`config.mk`:
```
export PLATFORM = asap7
export DESIGN_NAME = frame_builder_flat
export DESIGN_NICKNAME = d
export VERILOG_FILES = /design/src/rtl/frame_builder_if.sv /design/src/rtl/frame_builder.sv /design/src/flat_wrapper.sv
export SDC_FILE = /design/constraint.sdc
export NUM_CORES = 1
export LEC_CHECK = 0
export BUFFER_PORTS_ARGS = -buffer_cell BUFx2_ASAP7_75t_R
export CAP_MARGIN = 20
export CORE_ASPECT_RATIO = 0.8
export CORE_MARGIN = 2.5
export CORE_UTILIZATION = 55
export CORNER = BC
export CTS_CLUSTER_DIAMETER = 10
export DETAILED_ROUTE_END_ITERATION = 8
export PLACE_DENSITY = 0.81
export SKIP_LAST_GASP = 1
export SLEW_MARGIN = 20
export SYNTH_ARGS = -nofsm -noshare
export SYNTH_HDL_FRONTEND = slang
export SYNTH_SLANG_ARGS = --single-unit
```
`constraint.sdc`:
```
# times in ps, capacitances in fF
create_clock -name clk -period 240 [get_ports clk]
set_input_delay 24 -clock clk [delete_from_list [all_inputs] [get_ports clk]]
set_output_delay 24 -clock clk [all_outputs]
set_load 2 [all_outputs]
```
`src/rtl/frame_builder_if.sv`:
```
// Bus bundles for frame_builder: the command FIFO read side and the
// 64-bit AXI-Stream transmit side. "master" drives data/valid, "slave"
// drives ready.

interface frame_builder_cmd_if;
  logic        cmd_valid;
  logic        cmd_ready;
  logic [10:0] cmd_size;
  logic [47:0] cmd_d_mac;
  logic [47:0] cmd_s_mac;
  logic [15:0] cmd_ethertype;
  logic [7:0]  cmd_payload;

  modport master (
    output cmd_valid, cmd_size, cmd_d_mac, cmd_s_mac, cmd_ethertype, cmd_payload,
    input  cmd_ready
  );

  modport slave (
    input  cmd_valid, cmd_size, cmd_d_mac, cmd_s_mac, cmd_ethertype, cmd_payload,
    output cmd_ready
  );
endinterface

interface frame_builder_axis_if;
  logic [63:0] m_axis_tdata;
  logic [7:0]  m_axis_tkeep;
  logic        m_axis_tvalid;
  logic        m_axis_tready;
  logic        m_axis_tlast;

  modport master (
    output m_axis_tdata, m_axis_tkeep, m_axis_tvalid, m_axis_tlast,
    input  m_axis_tready
  );

  modport slave (
    input  m_axis_tdata, m_axis_tkeep, m_axis_tvalid, m_axis_tlast,
    output m_axis_tready
  );
endinterface

```
`src/rtl/frame_builder.sv`:
```
// frame_builder: turns one packet command (length, MACs, ethertype, fill
// byte) into one FCS-less Ethernet frame on a 64-bit AXI-Stream master.
// Header beat 0 is built straight from the command at acceptance, so only
// the fields needed by later beats are held in registers.

module frame_builder #(
  parameter int MIN_SIZE = 60,
  parameter int MAX_SIZE = 1514
) (
  input  logic                 clk,
  input  logic                 rst,
  frame_builder_cmd_if.slave   cmd,
  frame_builder_axis_if.master m_axis,
  output logic [31:0]          tx_frames,
  output logic                 busy
);

  localparam logic [10:0] MIN_LEN    = 11'(MIN_SIZE);
  localparam logic [10:0] MAX_LEN    = 11'(MAX_SIZE);
  localparam logic [10:0] BEAT_BYTES = 11'd8;

  typedef enum logic [1:0] {
    IDLE,
    HDR0,
    HDR1,
    PAYLOAD
  } state_t;

  state_t      state;

  // Registered stream outputs
  logic [63:0] tdata_r;
  logic [7:0]  tkeep_r;
  logic        tvalid_r;
  logic        tlast_r;

  // Command fields still needed after beat 0 has been formed
  logic [31:0] s_mac_hi_r;
  logic [15:0] etype_r;
  logic [7:0]  pay_r;

  // Bytes remaining in the frame, including the beat currently presented
  logic [10:0] rem_r;

  logic        hs;
  logic        frame_end;
  logic        cmd_ready_c;
  logic        accept;
  logic [10:0] new_len;
  logic [10:0] rem_nxt;
  logic [7:0]  new_keep;
  logic [7:0]  nxt_keep;
  logic [63:0] hdr0_beat;
  logic [63:0] hdr1_beat;
  logic [63:0] fill_beat;

  // Clamp the requested size into [MIN_LEN, MAX_LEN]; short frames get
  // padded with the fill byte, oversize ones are cut.
  function automatic logic [10:0] eff_len(input logic [10:0] size);
    logic [10:0] t;
    t = (size > MAX_LEN) ? MAX_LEN : size;
    return (t < MIN_LEN) ? MIN_LEN : t;
  endfunction

  // Byte enables for a beat given the bytes still to send from it onward.
  function automatic logic [7:0] beat_keep(input logic [10:0] rem);
    logic [7:0] k;
    for (int i = 0; i < 8; i++) begin
      k[i] = (rem > 11'(i));
    end
    return k;
  endfunction

  // Zero every byte lane that is not enabled so trailing lanes are clean.
  function automatic logic [63:0] mask_beat(input logic [63:0] d, input logic [7:0] keep);
    logic [63:0] m;
    for (int i = 0; i < 8; i++) begin
      m[8*i +: 8] = keep[i] ? d[8*i +: 8] : 8'h00;
    end
    return m;
  endfunction

  // Handshake decode and next-beat formation
  always_comb begin
    hs          = tvalid_r && m_axis.m_axis_tready;
    frame_end   = hs && tlast_r;
    cmd_ready_c = !rst && ((state == IDLE) || frame_end);
    accept      = cmd.cmd_valid && cmd_ready_c;

    new_len     = eff_len(cmd.cmd_size);
    new_keep    = beat_keep(new_len);
    rem_nxt     = rem_r - BEAT_BYTES;
    nxt_keep    = beat_keep(rem_nxt);

    hdr0_beat   = mask_beat({cmd.cmd_s_mac[15:0], cmd.cmd_d_mac}, new_keep);
    hdr1_beat   = mask_beat({pay_r, pay_r, etype_r, s_mac_hi_r}, nxt_keep);
    fill_beat   = mask_beat({8{pay_r}}, nxt_keep);
  end

  // Frame FSM: state, registered stream outputs, latched command, frame counter
  always_ff @(posedge clk) begin
    if (rst) begin
      state     <= IDLE;
      tvalid_r  <= 1'b0;
      tlast_r   <= 1'b0;
      tdata_r   <= '0;
      tkeep_r   <= '0;
      rem_r     <= '0;
      tx_frames <= '0;
    end else begin
      if (frame_end) begin
        tx_frames <= tx_frames + 32'd1;
      end

      if (accept) begin
        // New frame: present beat 0 immediately, keep what later beats need
        s_mac_hi_r <= cmd.cmd_s_mac[47:16];
        etype_r    <= cmd.cmd_ethertype;
        pay_r      <= cmd.cmd_payload;
        rem_r      <= new_len;
        tdata_r    <= hdr0_beat;
        tkeep_r    <= new_keep;
        tlast_r    <= (new_len <= BEAT_BYTES);
        tvalid_r   <= 1'b1;
        state      <= HDR0;
      end else if (frame_end) begin
        state    <= IDLE;
        tvalid_r <= 1'b0;
        tlast_r  <= 1'b0;
        tdata_r  <= '0;
        tkeep_r  <= '0;
      end else if (hs) begin
        rem_r   <= rem_nxt;
        tkeep_r <= nxt_keep;
        tlast_r <= (rem_nxt <= BEAT_BYTES);
        case (state)
          HDR0: begin
            tdata_r <= hdr1_beat;
            state   <= HDR1;
          end
          default: begin
            tdata_r <= fill_beat;
            state   <= PAYLOAD;
          end
        endcase
      end
    end
  end

  assign cmd.cmd_ready        = cmd_ready_c;
  assign m_axis.m_axis_tdata  = tdata_r;
  assign m_axis.m_axis_tkeep  = tkeep_r;
  assign m_axis.m_axis_tvalid = tvalid_r;
  assign m_axis.m_axis_tlast  = tlast_r;
  assign busy                 = (state != IDLE);

endmodule

```
`src/flat_wrapper.sv`:
```
// flat-port wrapper written by rule: the top's interface ports become plain ports
module frame_builder_flat 
#(
  parameter int MIN_SIZE = 60,
  parameter int MAX_SIZE = 1514
)
  (clk, rst, tx_frames, busy, cmd_cmd_valid, cmd_cmd_size, cmd_cmd_d_mac, cmd_cmd_s_mac, cmd_cmd_ethertype, cmd_cmd_payload, cmd_cmd_ready, m_axis_m_axis_tdata, m_axis_m_axis_tkeep, m_axis_m_axis_tvalid, m_axis_m_axis_tlast, m_axis_m_axis_tready);
  frame_builder_cmd_if cmd_i ();
  frame_builder_axis_if m_axis_i ();
  input  logic clk;
  input  logic rst;
  output logic [31:0] tx_frames;
  output logic busy;
  input wire logic [$bits(cmd_i.cmd_valid)-1:0] cmd_cmd_valid;
  input wire logic [$bits(cmd_i.cmd_size)-1:0] cmd_cmd_size;
  input wire logic [$bits(cmd_i.cmd_d_mac)-1:0] cmd_cmd_d_mac;
  input wire logic [$bits(cmd_i.cmd_s_mac)-1:0] cmd_cmd_s_mac;
  input wire logic [$bits(cmd_i.cmd_ethertype)-1:0] cmd_cmd_ethertype;
  input wire logic [$bits(cmd_i.cmd_payload)-1:0] cmd_cmd_payload;
  output wire logic [$bits(cmd_i.cmd_ready)-1:0] cmd_cmd_ready;
  output wire logic [$bits(m_axis_i.m_axis_tdata)-1:0] m_axis_m_axis_tdata;
  output wire logic [$bits(m_axis_i.m_axis_tkeep)-1:0] m_axis_m_axis_tkeep;
  output wire logic [$bits(m_axis_i.m_axis_tvalid)-1:0] m_axis_m_axis_tvalid;
  output wire logic [$bits(m_axis_i.m_axis_tlast)-1:0] m_axis_m_axis_tlast;
  input wire logic [$bits(m_axis_i.m_axis_tready)-1:0] m_axis_m_axis_tready;
  assign cmd_i.cmd_valid = cmd_cmd_valid;
  assign cmd_i.cmd_size = cmd_cmd_size;
  assign cmd_i.cmd_d_mac = cmd_cmd_d_mac;
  assign cmd_i.cmd_s_mac = cmd_cmd_s_mac;
  assign cmd_i.cmd_ethertype = cmd_cmd_ethertype;
  assign cmd_i.cmd_payload = cmd_cmd_payload;
  assign cmd_cmd_ready = cmd_i.cmd_ready;
  assign m_axis_m_axis_tdata = m_axis_i.m_axis_tdata;
  assign m_axis_m_axis_tkeep = m_axis_i.m_axis_tkeep;
  assign m_axis_m_axis_tvalid = m_axis_i.m_axis_tvalid;
  assign m_axis_m_axis_tlast = m_axis_i.m_axis_tlast;
  assign m_axis_i.m_axis_tready = m_axis_m_axis_tready;
  frame_builder #(.MIN_SIZE(MIN_SIZE), .MAX_SIZE(MAX_SIZE)) u_core (.clk(clk), .rst(rst), .cmd(cmd_i), .m_axis(m_axis_i), .tx_frames(tx_frames), .busy(busy));
endmodule
```
==> flow_summary.yaml, run 1 <==
sta:
  hold_violations: 0
  setup_viol: 0
  worst_slew_pin_slew_ps: 201
  rsz0062_at_grt: "true"
  fin_crit_ps: 238
  max_freq_mhz: 4210
  whs_ps: 1.59
  slew_violations: 0
  max-slew-margin-rel_pct: 37.3
  period_share_pct: 99.0
  skew_ps: 4.97
  setup_slack_ps: 2.46
  tns_ps: 0
floorplan:
  ios: 243
  fp.dieW_um: 21.7
  initial_core_util_pct: 56.9
  rows: 48
  dieArea_um2: 398
  dieHeight_um: 18.4
  coreArea_um2: 216
setup_path:
  cp_max_fo: 26
  cp.depth: 4
  critical-path-top-delay-family: "flip-flops"
  crit_type: "flip-flop to output port"
  worstReg2RegEnd: "u_core.m_axis.m_axis_tdata[14]$_SDFFE_PP0P_"
  critPathLaunchType: "flip-flop"
  crit_required_ps: 216
  endpoint_kind: "output port"
  rr_worst_depth: 7
  crit_chain: "OA31x2 > NOR2x1 > BUFx4f > BUFx3"
  slowest_delay_ps: 57
  crit_slowest_cell: "DFFHQNx1"
  crit_buf_inv: 2
  worstReg2RegStart: "u_core.m_axis.m_axis_tvalid$_SDFFE_PP0P_"
  r2r_slack_ps: 3
  crit_arrival_ps: 214
synth:
  synth-seq-cells: 175
  yosysUniqueCellTypes: 38
  synth_area_um2: 123
  synthesis.nets: 1062
  ys.flop_type: "DFFHQNx1"
  syn_area_per_cell_um2: 0.132
  synthCells: 927
  yosysSeqAreaShare_pct: 41.6
  asyncSetResetFlopFracSynth_pct: 0
  yosys_warnings: 1
global_route:
  grt_pass1_wl_um: 5670
  grtUsagem3_pct: 21.7
  track_usage_pct: 11.1
  grt_use_m2_pct: 22.7
  m4_usage_pct: 5.77
  grt_max_degree: 49
  grt_pass1_vias: 10300
  overflow: 0
  grt_busiest_layer: "M2"
clock_tree:
  clock_latency_ps: 64
  clock_path_buffers: 2
  numCtsBuffers: 17
  h-tree-depth: 4
  cts_tree: "done"
  clock_sinks: 175
  root_buffer: "BUFx4"
  clk_pin_slew_ps: 15
layout:
  antennaDiodeCount: 0
  final_nets: 1616
  finish.cell_count_without_fillers: 1590
  fillCellCount: 858
  area_growth_pct: 40.6
  drive_above_1_share_pct: 51.1
detailed_routing:
  dr_wl_m3_um: 1850
  drt-total-wl_um: 3950
  viasPerCell: 7.32
  routedWlPerCell_um: 2.48
  drc_errors: 0
  drt-m2-wl_um: 1290
  antenna_left: 0
  drt_iter0_drc: 306
  m4WireLength_um: 578
  first_pass_iters: 4
  vias: 11600
power_and_ir_drop:
  power.density_nw_per_um2: 21200
  peakVddDrop_mv: 15.5
  cellLeakagePower_uw: 0.106
hold_path:
  holdPathStages: 5
  hold_class: "input pin to flip-flop"
  hold_start: "cmd_cmd_s_mac[12]"
  hold_path_end: "u_core.m_axis.m_axis_tdata[60]$_SDFFE_PP0P_"
placed_design:
  gp_congestion: 0.554
  port_buffers: 242
  dp.cells: 1228
  hpwl_um: 2570
  pre_cts_ws_ps: 14.2
status:
  status: "finished clean"
job:
  max_cap_violations: 0
## power breakdown
part	total, µW	internal (µW)	switching, µW
logic	1040	546	496
clock network	1170	668	499
registers	1450	1340	115
total	3660	2550	1110
## per-layer routing
| metal | up-vias | share of wire (%) |
|---|---|---|
| M7 | - | 0 |
| M6 | 0 | 0 |
| M5 | 2 | 5.8 |
| M4 | 197 | 15 |
| M3 | 1004 | 47 |
| M2 | 6069 | 33 |
| M1 | 4367 | - |
## sequential cells by signal, summed over array words and instances, names as in the netlist
name and cells:
u_core.m_axis.m_axis_tdata 64, u_core.s_mac_hi_r 32, u_core.tx_frames 32, u_core.etype_r 16, u_core.rem_r 11, u_core.m_axis.m_axis_tkeep 8
u_core.pay_r 8, u_core.state 2, u_core.m_axis.m_axis_tlast 1, u_core.m_axis.m_axis_tvalid 1
## synthesized netlist by cell type, types with 16 or more instances
master	number	area (µm²)
OR3x1	54	4.72
OA21x2	39	3.98
XNOR2x2	16	2.57
AO32x1	27	3.15
INVx1	115	5.03
NOR2x1	65	5.69
AND3x1	23	2.01
AOI22x1	32	4.67
AND2x2	22	1.92
AOI211x1	25	4.37
BUFx2	55	4.01
DFFHQNx1	175	51.0
AO21x1	91	7.96
NAND2x1	25	2.19
AOI21x1	35	4.08
## worst reg2reg max path: stages, from the launching register on
cell and delay (ps):
DFFHQNx1 51, INVx1 15, NAND2x1 16, OA21x2 47, BUFx6f 42, AOI22x1 22
BUFx2 19, AOI21x1 9
## area by class of cell
class                      instances  area (µm²)  area share, %
clock buffer                      23        5.31           3.08
tap                               96        2.80           1.62
timing repair buffer             603        44.9           26.1
inverter                         117        5.16           3.00
multi-input combinational        567        61.2           35.5
clock inverter                     9        1.94           1.13
sequential                       175        51.0           29.6
## layout by cell type, fill, tap and decap left out, drive strengths merged, types with 7 or more instances in the layout
master | netlist | layout
OR4 | 14 | 14
OA21 | 39 | 39
NOR2 | 65 | 65
OR5 | 10 | 10
DFFHQN | 175 | 175
AND4 | 7 | 7
OAI21 | 14 | 14
OR3 | 55 | 55
AOI211 | 25 | 25
AND5 | 8 | 8
OAI22 | 10 | 10
AND3 | 24 | 24
INV | 117 | 122
BUF | 68 | 626
OR2 | 16 | 16
NAND2 | 25 | 25
OA211 | 11 | 11
OA33 | 8 | 8
XNOR2 | 17 | 17
AND2 | 22 | 22
AOI22 | 32 | 32
AOI21 | 35 | 35
AO32 | 27 | 27
AO21 | 91 | 91
## through the flow
stage	total power, µW	area, µm²	util, %
global route	3730	172	79.9
detailed placement	2290	141	65.4
finish	3660	172	79.9
CTS	3590	167	77.4
global placement	2280	141	65.4
floorplan	2100	123	-
## how the worst max path moves through the flow
| stage | start | end | slack [ps] |
|---|---|---|---|
| 3_3_place_gp | u_core.tx_frames[8]$_SDFFE_PP0P_ | u_core.tx_frames[29]$_SDFFE_PP0P_ | 17 |
| 6_report | u_core.m_axis.m_axis_tlast$_SDFFE_PP0P_ | cmd_cmd_ready | 2 |
| 2_1_floorplan | u_core.tx_frames[5]$_SDFFE_PP0P_ | u_core.tx_frames[21]$_SDFFE_PP0P_ | 24 |
| 5_1_grt | u_core.state[1]$_SDFFE_PP0P_ | cmd_cmd_ready | -4 |
| 4_1_cts | u_core.state[1]$_SDFFE_PP0P_ | cmd_cmd_ready | 3 |
| 3_5_place_dp | u_core.tx_frames[8]$_SDFFE_PP0P_ | u_core.tx_frames[29]$_SDFFE_PP0P_ | 14 |
## timing repair
action	CTS	global route
setup endpoints to repair	1	8
setup buffers	1	1
hold endpoints to repair	134	49
pin swaps	0	1
gates resized for setup	1	1
hold buffers	255	73
## logic make-up (layout without fill, tap and decap cells)
| kind of cell | after synthesis | after routing | synth area share [%] |
|---|---|---|---|
| flip-flops | 175 | 175 | 41.6 |
| buffers and inverters | 185 | 752 | 8.49 |
| XOR/XNOR | 19 | 19 | 2.50 |
| AO/OA/AOI/OAI | 302 | 302 | 29.0 |
| AND/OR/NAND/NOR | 246 | 246 | 18.4 |
Power figures use the tool's default switching activity.
==> inputs of run 2 (changes only) <==
==> constraint.sdc (replaced) <==
# times in ps, capacitances in fF
create_clock -name clk -period 240 [get_ports clk]
set_input_delay 48 -clock clk [delete_from_list [all_inputs] [get_ports clk]]
set_output_delay 48 -clock clk [all_outputs]
set_load 2 [all_outputs]
==> run 2 against run 1 <==
Effect of this change:
- fmax increased by 2.4%
- clock power decreased by 20%
- hold slack improved by 6.4 ps
- clock skew decreased by 0.62 ps
- cell count decreased by 15%
- register-to-register slack improved by 5 ps
==> flow_summary.yaml, run 2 (synthesis gave the netlist of run 1 again) <==
floorplan:
  ios: 243
  dieArea_um2: 398
  coreArea_um2: 216
  dieHeight_um: 18.4
  initial_core_util_pct: 56.9
  rows: 48
  fp.dieW_um: 21.7
layout:
  final_common_cell: "BUFx2"
  drive_above_1_share_pct: 42.3
  multi_input_area_um2: 61.2
  final_nets: 1384
  largest_reg_flops: 64
  fillCellCount: 1055
  layout_common_cells: "340 x BUFx2, 173 x DFFHQNx1, 114 x INVx1, 91 x AO21x1, 63 x NOR2x1"
  finish.cell_count_without_fillers: 1358
  antennaDiodeCount: 0
  regArea_um2: 51.1
  area_growth_pct: 25.6
job:
  max_cap_violations: 0
power_and_ir_drop:
  p_seq_share_pct: 44.6
  netSwitchingFraction_pct: 31.2
  power.net_switching_uw: 1010
  peakVddDrop_mv: 13.6
  power_frac_comb_pct: 26.6
  clkPwrFrac_pct: 28.8
  cellLeakagePower_uw: 0.0936
  power.density_nw_per_um2: 21100
  p_int_uw: 2230
setup_path:
  crit_required_ps: 291
  endpoint_kind: "flip-flop"
  critPathLaunchType: "flip-flop"
  crit_arrival_ps: 282
  cp_max_fo: 15
  crit_type: "flip-flop to flip-flop"
clock_tree:
  numCtsBuffers: 17
  clk_pin_slew_ps: 17
  cts_tree: "done"
  clock_sinks: 175
  h-tree-depth: 4
  clock_path_buffers: 2
  root_buffer: "BUFx4"
  clock_latency_ps: 62
global_route:
  track_usage_pct: 9.98
  grt_pass1_wl_um: 5130
  overflow: 0
  grt_pass1_vias: 9271
  grt_max_degree: 59
hold_path:
  hold_class: "input pin to flip-flop"
detailed_routing:
  routedWlPerCell_um: 2.48
  vias: 10100
  drt_iter0_drc: 291
  drc_errors: 0
  antenna_left: 0
  drt-total-wl_um: 3370
  viasPerCell: 7.45
  first_pass_iters: 4
sta:
  max_freq_mhz: 4310
  setup_viol: 0
  rsz0062_at_grt: "false"
  period_share_pct: 96.6
  fin_crit_ps: 232
  worst_slew_pin_slew_ps: 155
  max-slew-margin-rel_pct: 51.5
  hold_violations: 0
  tns_ps: 0
  setup_slack_ps: 8.10
  skew_ps: 4.35
  slew_violations: 0
placed_design:
  port_buffers: 242
  gp_congestion: 0.576
  hpwl_um: 2580
  dp.cells: 1228
  pre_cts_ws_ps: 9.82
status:
  status: "finished clean"
## run 2: cell types whose count changed in the layout (fill, tap and decap cells not counted), moves of 2 or more
cell	before	now
BUFx2	570	340
BUFx3	26	22
BUFx4f	2	0
BUFx24	4	1
BUFx6f	7	10
INVx5	1	3
INVx3	0	3
DFFHQNx1	175	173
DFFHQNx2	0	2
## run 2: final timing paths
check	from	to	slack, ps	cells past startpoint
setup / recovery	u_core.tx_frames[0]$_SDFFE_PP0P_	u_core.tx_frames[21]$_SDFFE_PP0P_	8	5
hold / removal	cmd_cmd_s_mac[23]	u_core.s_mac_hi_r[7]$_DFFE_PP_	8	3
setup reg to reg	u_core.tx_frames[0]$_SDFFE_PP0P_	u_core.tx_frames[21]$_SDFFE_PP0P_	8	5
hold reg to reg	u_core.m_axis.m_axis_tkeep[6]$_SDFFE_PP0P_	u_core.m_axis.m_axis_tkeep[6]$_SDFFE_PP0P_	41	1
## run 2: layout make-up
cell class              count  share of cell area, %
multi-input cells         567                   39.8
flip-flops and latches    175                   33.2
repair buffers            371                   18.5
inverters                 117                   3.35
clock buffers              20                   2.43
well taps                  96                   1.82
clock inverters            12                  0.947
## run 2: per-stage QoR
step	hold WS (ps)	util, %	area [µm²]	total power, µW
final	8.00	71.4	154	3240
after global routing	6.02	71.4	154	3320
after CTS	7.10	71.4	154	3240
after detailed placement	41.4	65.6	141	2300
after global placement	40.5	65.6	141	2290
after floorplan	39.0	-	123	2100
## run 2: what timing repair did
| action | 4_1_cts | 5_1_grt |
|---|---|---|
| hold buffers | 96 | 0 |
| resized for setup | 1 | 2 |
| endpoints found under the hold margin | 96 | 0 |
| setup endpoints to repair | 1 | 1 |
| setup buffers | 2 | 0 |
| pin swaps | 1 | 1 |
## run 2: power groups by stage
stage | sequential (µW) | combinational [µW] | clock (µW)
after floorplan | 1460 | 633 | 0
after global placement | 1480 | 811 | 0
after detailed placement | 1480 | 817 | 0
after CTS | 1440 | 860 | 940
after global routing | 1450 | 900 | 972
final | 1450 | 864 | 935
## run 2: worst max-delay path, cell delays in order, from the launching register on
cell      delay, ps
DFFHQNx1         46
OR3x1            28
OR4x2            51
OR4x1            51
OR3x1            30
AOI21x1          10
## run 2: metal layers
metal	global-route usage (%)	routed length (µm)	vias up
M7	0	0	-
M6	0	0	0
M5	3.59	193	0
M4	5.60	497	159
M3	18.0	1450	800
M2	21.9	1240	5258
M1	-	-	3902
==> inputs of run 3 (changes only) <==
==> constraint.sdc (replaced) <==
# times in ps, capacitances in fF
create_clock -name clk -period 250 [get_ports clk]
set_input_delay 50 -clock clk [delete_from_list [all_inputs] [get_ports clk]]
set_output_delay 50 -clock clk [all_outputs]
set_load 2 [all_outputs]
==> run 3 against run 2 <==
Effect of this change:
- the flow now finishes with violations (negative setup slack)
- combinational power fell by 4.9%
- fmax down 7.8%
- clock-buffer cell count increased by 3
- critical path type unchanged
- highest routed layer unchanged
==> flow_summary.yaml, run 3 (synthesis gave the netlist of run 1 again) <==
sta:
  slew_violations: 0
  worst_slew_pin_slew_ps: 145
  rsz0062_at_grt: "false"
  max_freq_mhz: 3970
  whs_ps: 3.56
  setup_viol: 3
  setup_slack_ps: -1.65
  fin_crit_ps: 252
  max-slew-margin-rel_pct: 54.7
  period_share_pct: 101
  hold_violations: 0
  skew_ps: 4.45
detailed_routing:
  antenna_left: 0
  vias: 10100
  drt_iter0_drc: 247
  drt-m2-wl_um: 1220
  viasPerCell: 7.54
  drc_errors: 0
  drt-total-wl_um: 3440
  m4WireLength_um: 519
  first_pass_iters: 4
  dr_wl_m3_um: 1480
  routedWlPerCell_um: 2.56
clock_tree:
  clock_path_buffers: 2
  clock_latency_ps: 63
  h-tree-depth: 4
  cts.repair.resized: 0
  root_buffer: "BUFx4"
  clk_pin_slew_ps: 14
  cts_tree: "done"
  numCtsBuffers: 17
  clock_sinks: 175
setup_path:
  crit_chain: "OA31x2 > BUFx3 > NOR2x2 > BUFx24 > AOI22x1 > OAI22x1"
  crit_slowest_cell: "DFFHQNx1"
  crit_buf_inv: 2
  crit_required_ps: 307
  crit_arrival_ps: 309
  critPathLaunchType: "flip-flop"
  r2r_slack_ps: -2
  cp_max_fo: 66
  critical-path-top-delay-family: "compound AO/OA/AOI/OAI gates"
  slowest_delay_ps: 56
  endpoint_kind: "flip-flop"
  crit_type: "flip-flop to flip-flop"
global_route:
  grt_pass1_vias: 9235
  grt_max_degree: 67
  overflow: 0
  grt_pass1_wl_um: 5120
  track_usage_pct: 10.0
floorplan:
  dieArea_um2: 398
  fp.dieW_um: 21.7
  ios: 243
  dieHeight_um: 18.4
  coreArea_um2: 216
  initial_core_util_pct: 56.9
  rows: 48
layout:
  layout_common_cells: "336 x BUFx2, 175 x DFFHQNx1, 114 x INVx1, 91 x AO21x1, 64 x NOR2x1"
  final_area_um2: 155
  final_common_cell: "BUFx2"
  largest_reg_flops: 64
  drive_above_1_share_pct: 41.5
  antennaDiodeCount: 0
  area_growth_pct: 26.3
  final_nets: 1373
status:
  status: "finished, violations left"
  violations: "negative setup slack"
placed_design:
  port_buffers: 242
  hpwl_um: 2570
  post_dp_cell_area_um2: 140
  gp_congestion: 0.547
job:
  max_cap_violations: 0
power_and_ir_drop:
  power.density_nw_per_um2: 21500
  peakVddDrop_mv: 12.6
  cellLeakagePower_uw: 0.0938
hold_path:
  hold_class: "input pin to flip-flop"
[run 3: final cells by class]
class	instances	area [µm²]
inverters	117	5.16
clock buffers	23	5.58
well taps	96	2.80
fillers	1064	60.8
flip-flops and latches	175	51.0
clock inverters	7	1.62
multi-input cells	567	61.2
repair buffers	360	27.4
[run 3: what timing repair did]
item,in CTS,in global routing
setup endpoints to repair,1,1
pin swaps,0,1
setup buffers,1,2
hold endpoints to repair,88,6
hold buffers,88,6
cloned,0,0
[run 3: worst reg2reg max path: stages, from the launching register on]
cell and delay [ps]:
DFFHQNx1 56, OA31x2 32, BUFx3 20, NOR2x2 21, BUFx24 32, AOI22x1 72, OAI22x1 13
[run 3: path summary, 6_finish.rpt]
kind                                                                     to                                       start  cells past startpoint
worst max-delay path            u_core.m_axis.m_axis_tdata[17]$_SDFFE_PP0P_     u_core.m_axis.m_axis_tlast$_SDFFE_PP0P_                      6
worst min-delay path                        u_core.s_mac_hi_r[13]$_DFFE_PP_                           cmd_cmd_s_mac[29]                      2
worst max register to register  u_core.m_axis.m_axis_tdata[17]$_SDFFE_PP0P_     u_core.m_axis.m_axis_tlast$_SDFFE_PP0P_                      6
worst min register to register   u_core.m_axis.m_axis_tkeep[6]$_SDFFE_PP0P_  u_core.m_axis.m_axis_tkeep[6]$_SDFFE_PP0P_                      1
[run 3: through the flow]
stage               cells  setup WS, ps  util [%]  setup TNS, ps  total power, µW
floorplan             927          29.0         -              0             2010
global placement     1218          23.4      65.2              0             2190
detailed placement   1218          19.6      65.2              0             2190
CTS                  1337          1.59      71.5              0             3320
global route         1345         0.933      71.8              0             3410
finish               1345         -1.65      71.8          -2.44             3330
[run 3: layer usage]
layer  track usage (%)  vias to the layer above  share of wire, %
M1                   -                     3878                 -
M2                21.6                     5286                36
M3                18.1                      810                43
M4                5.69                      165                15
M5                4.02                        0               6.3
M6                   0                        0                 0
M7                   0                        -                 0
[run 3: power by group]
group / switching (µW) / internal [µW] / total, µW
Clock: 452 / 669 / 1120
Sequential: 106 / 1280 / 1390
Combinational: 419 / 403 / 822
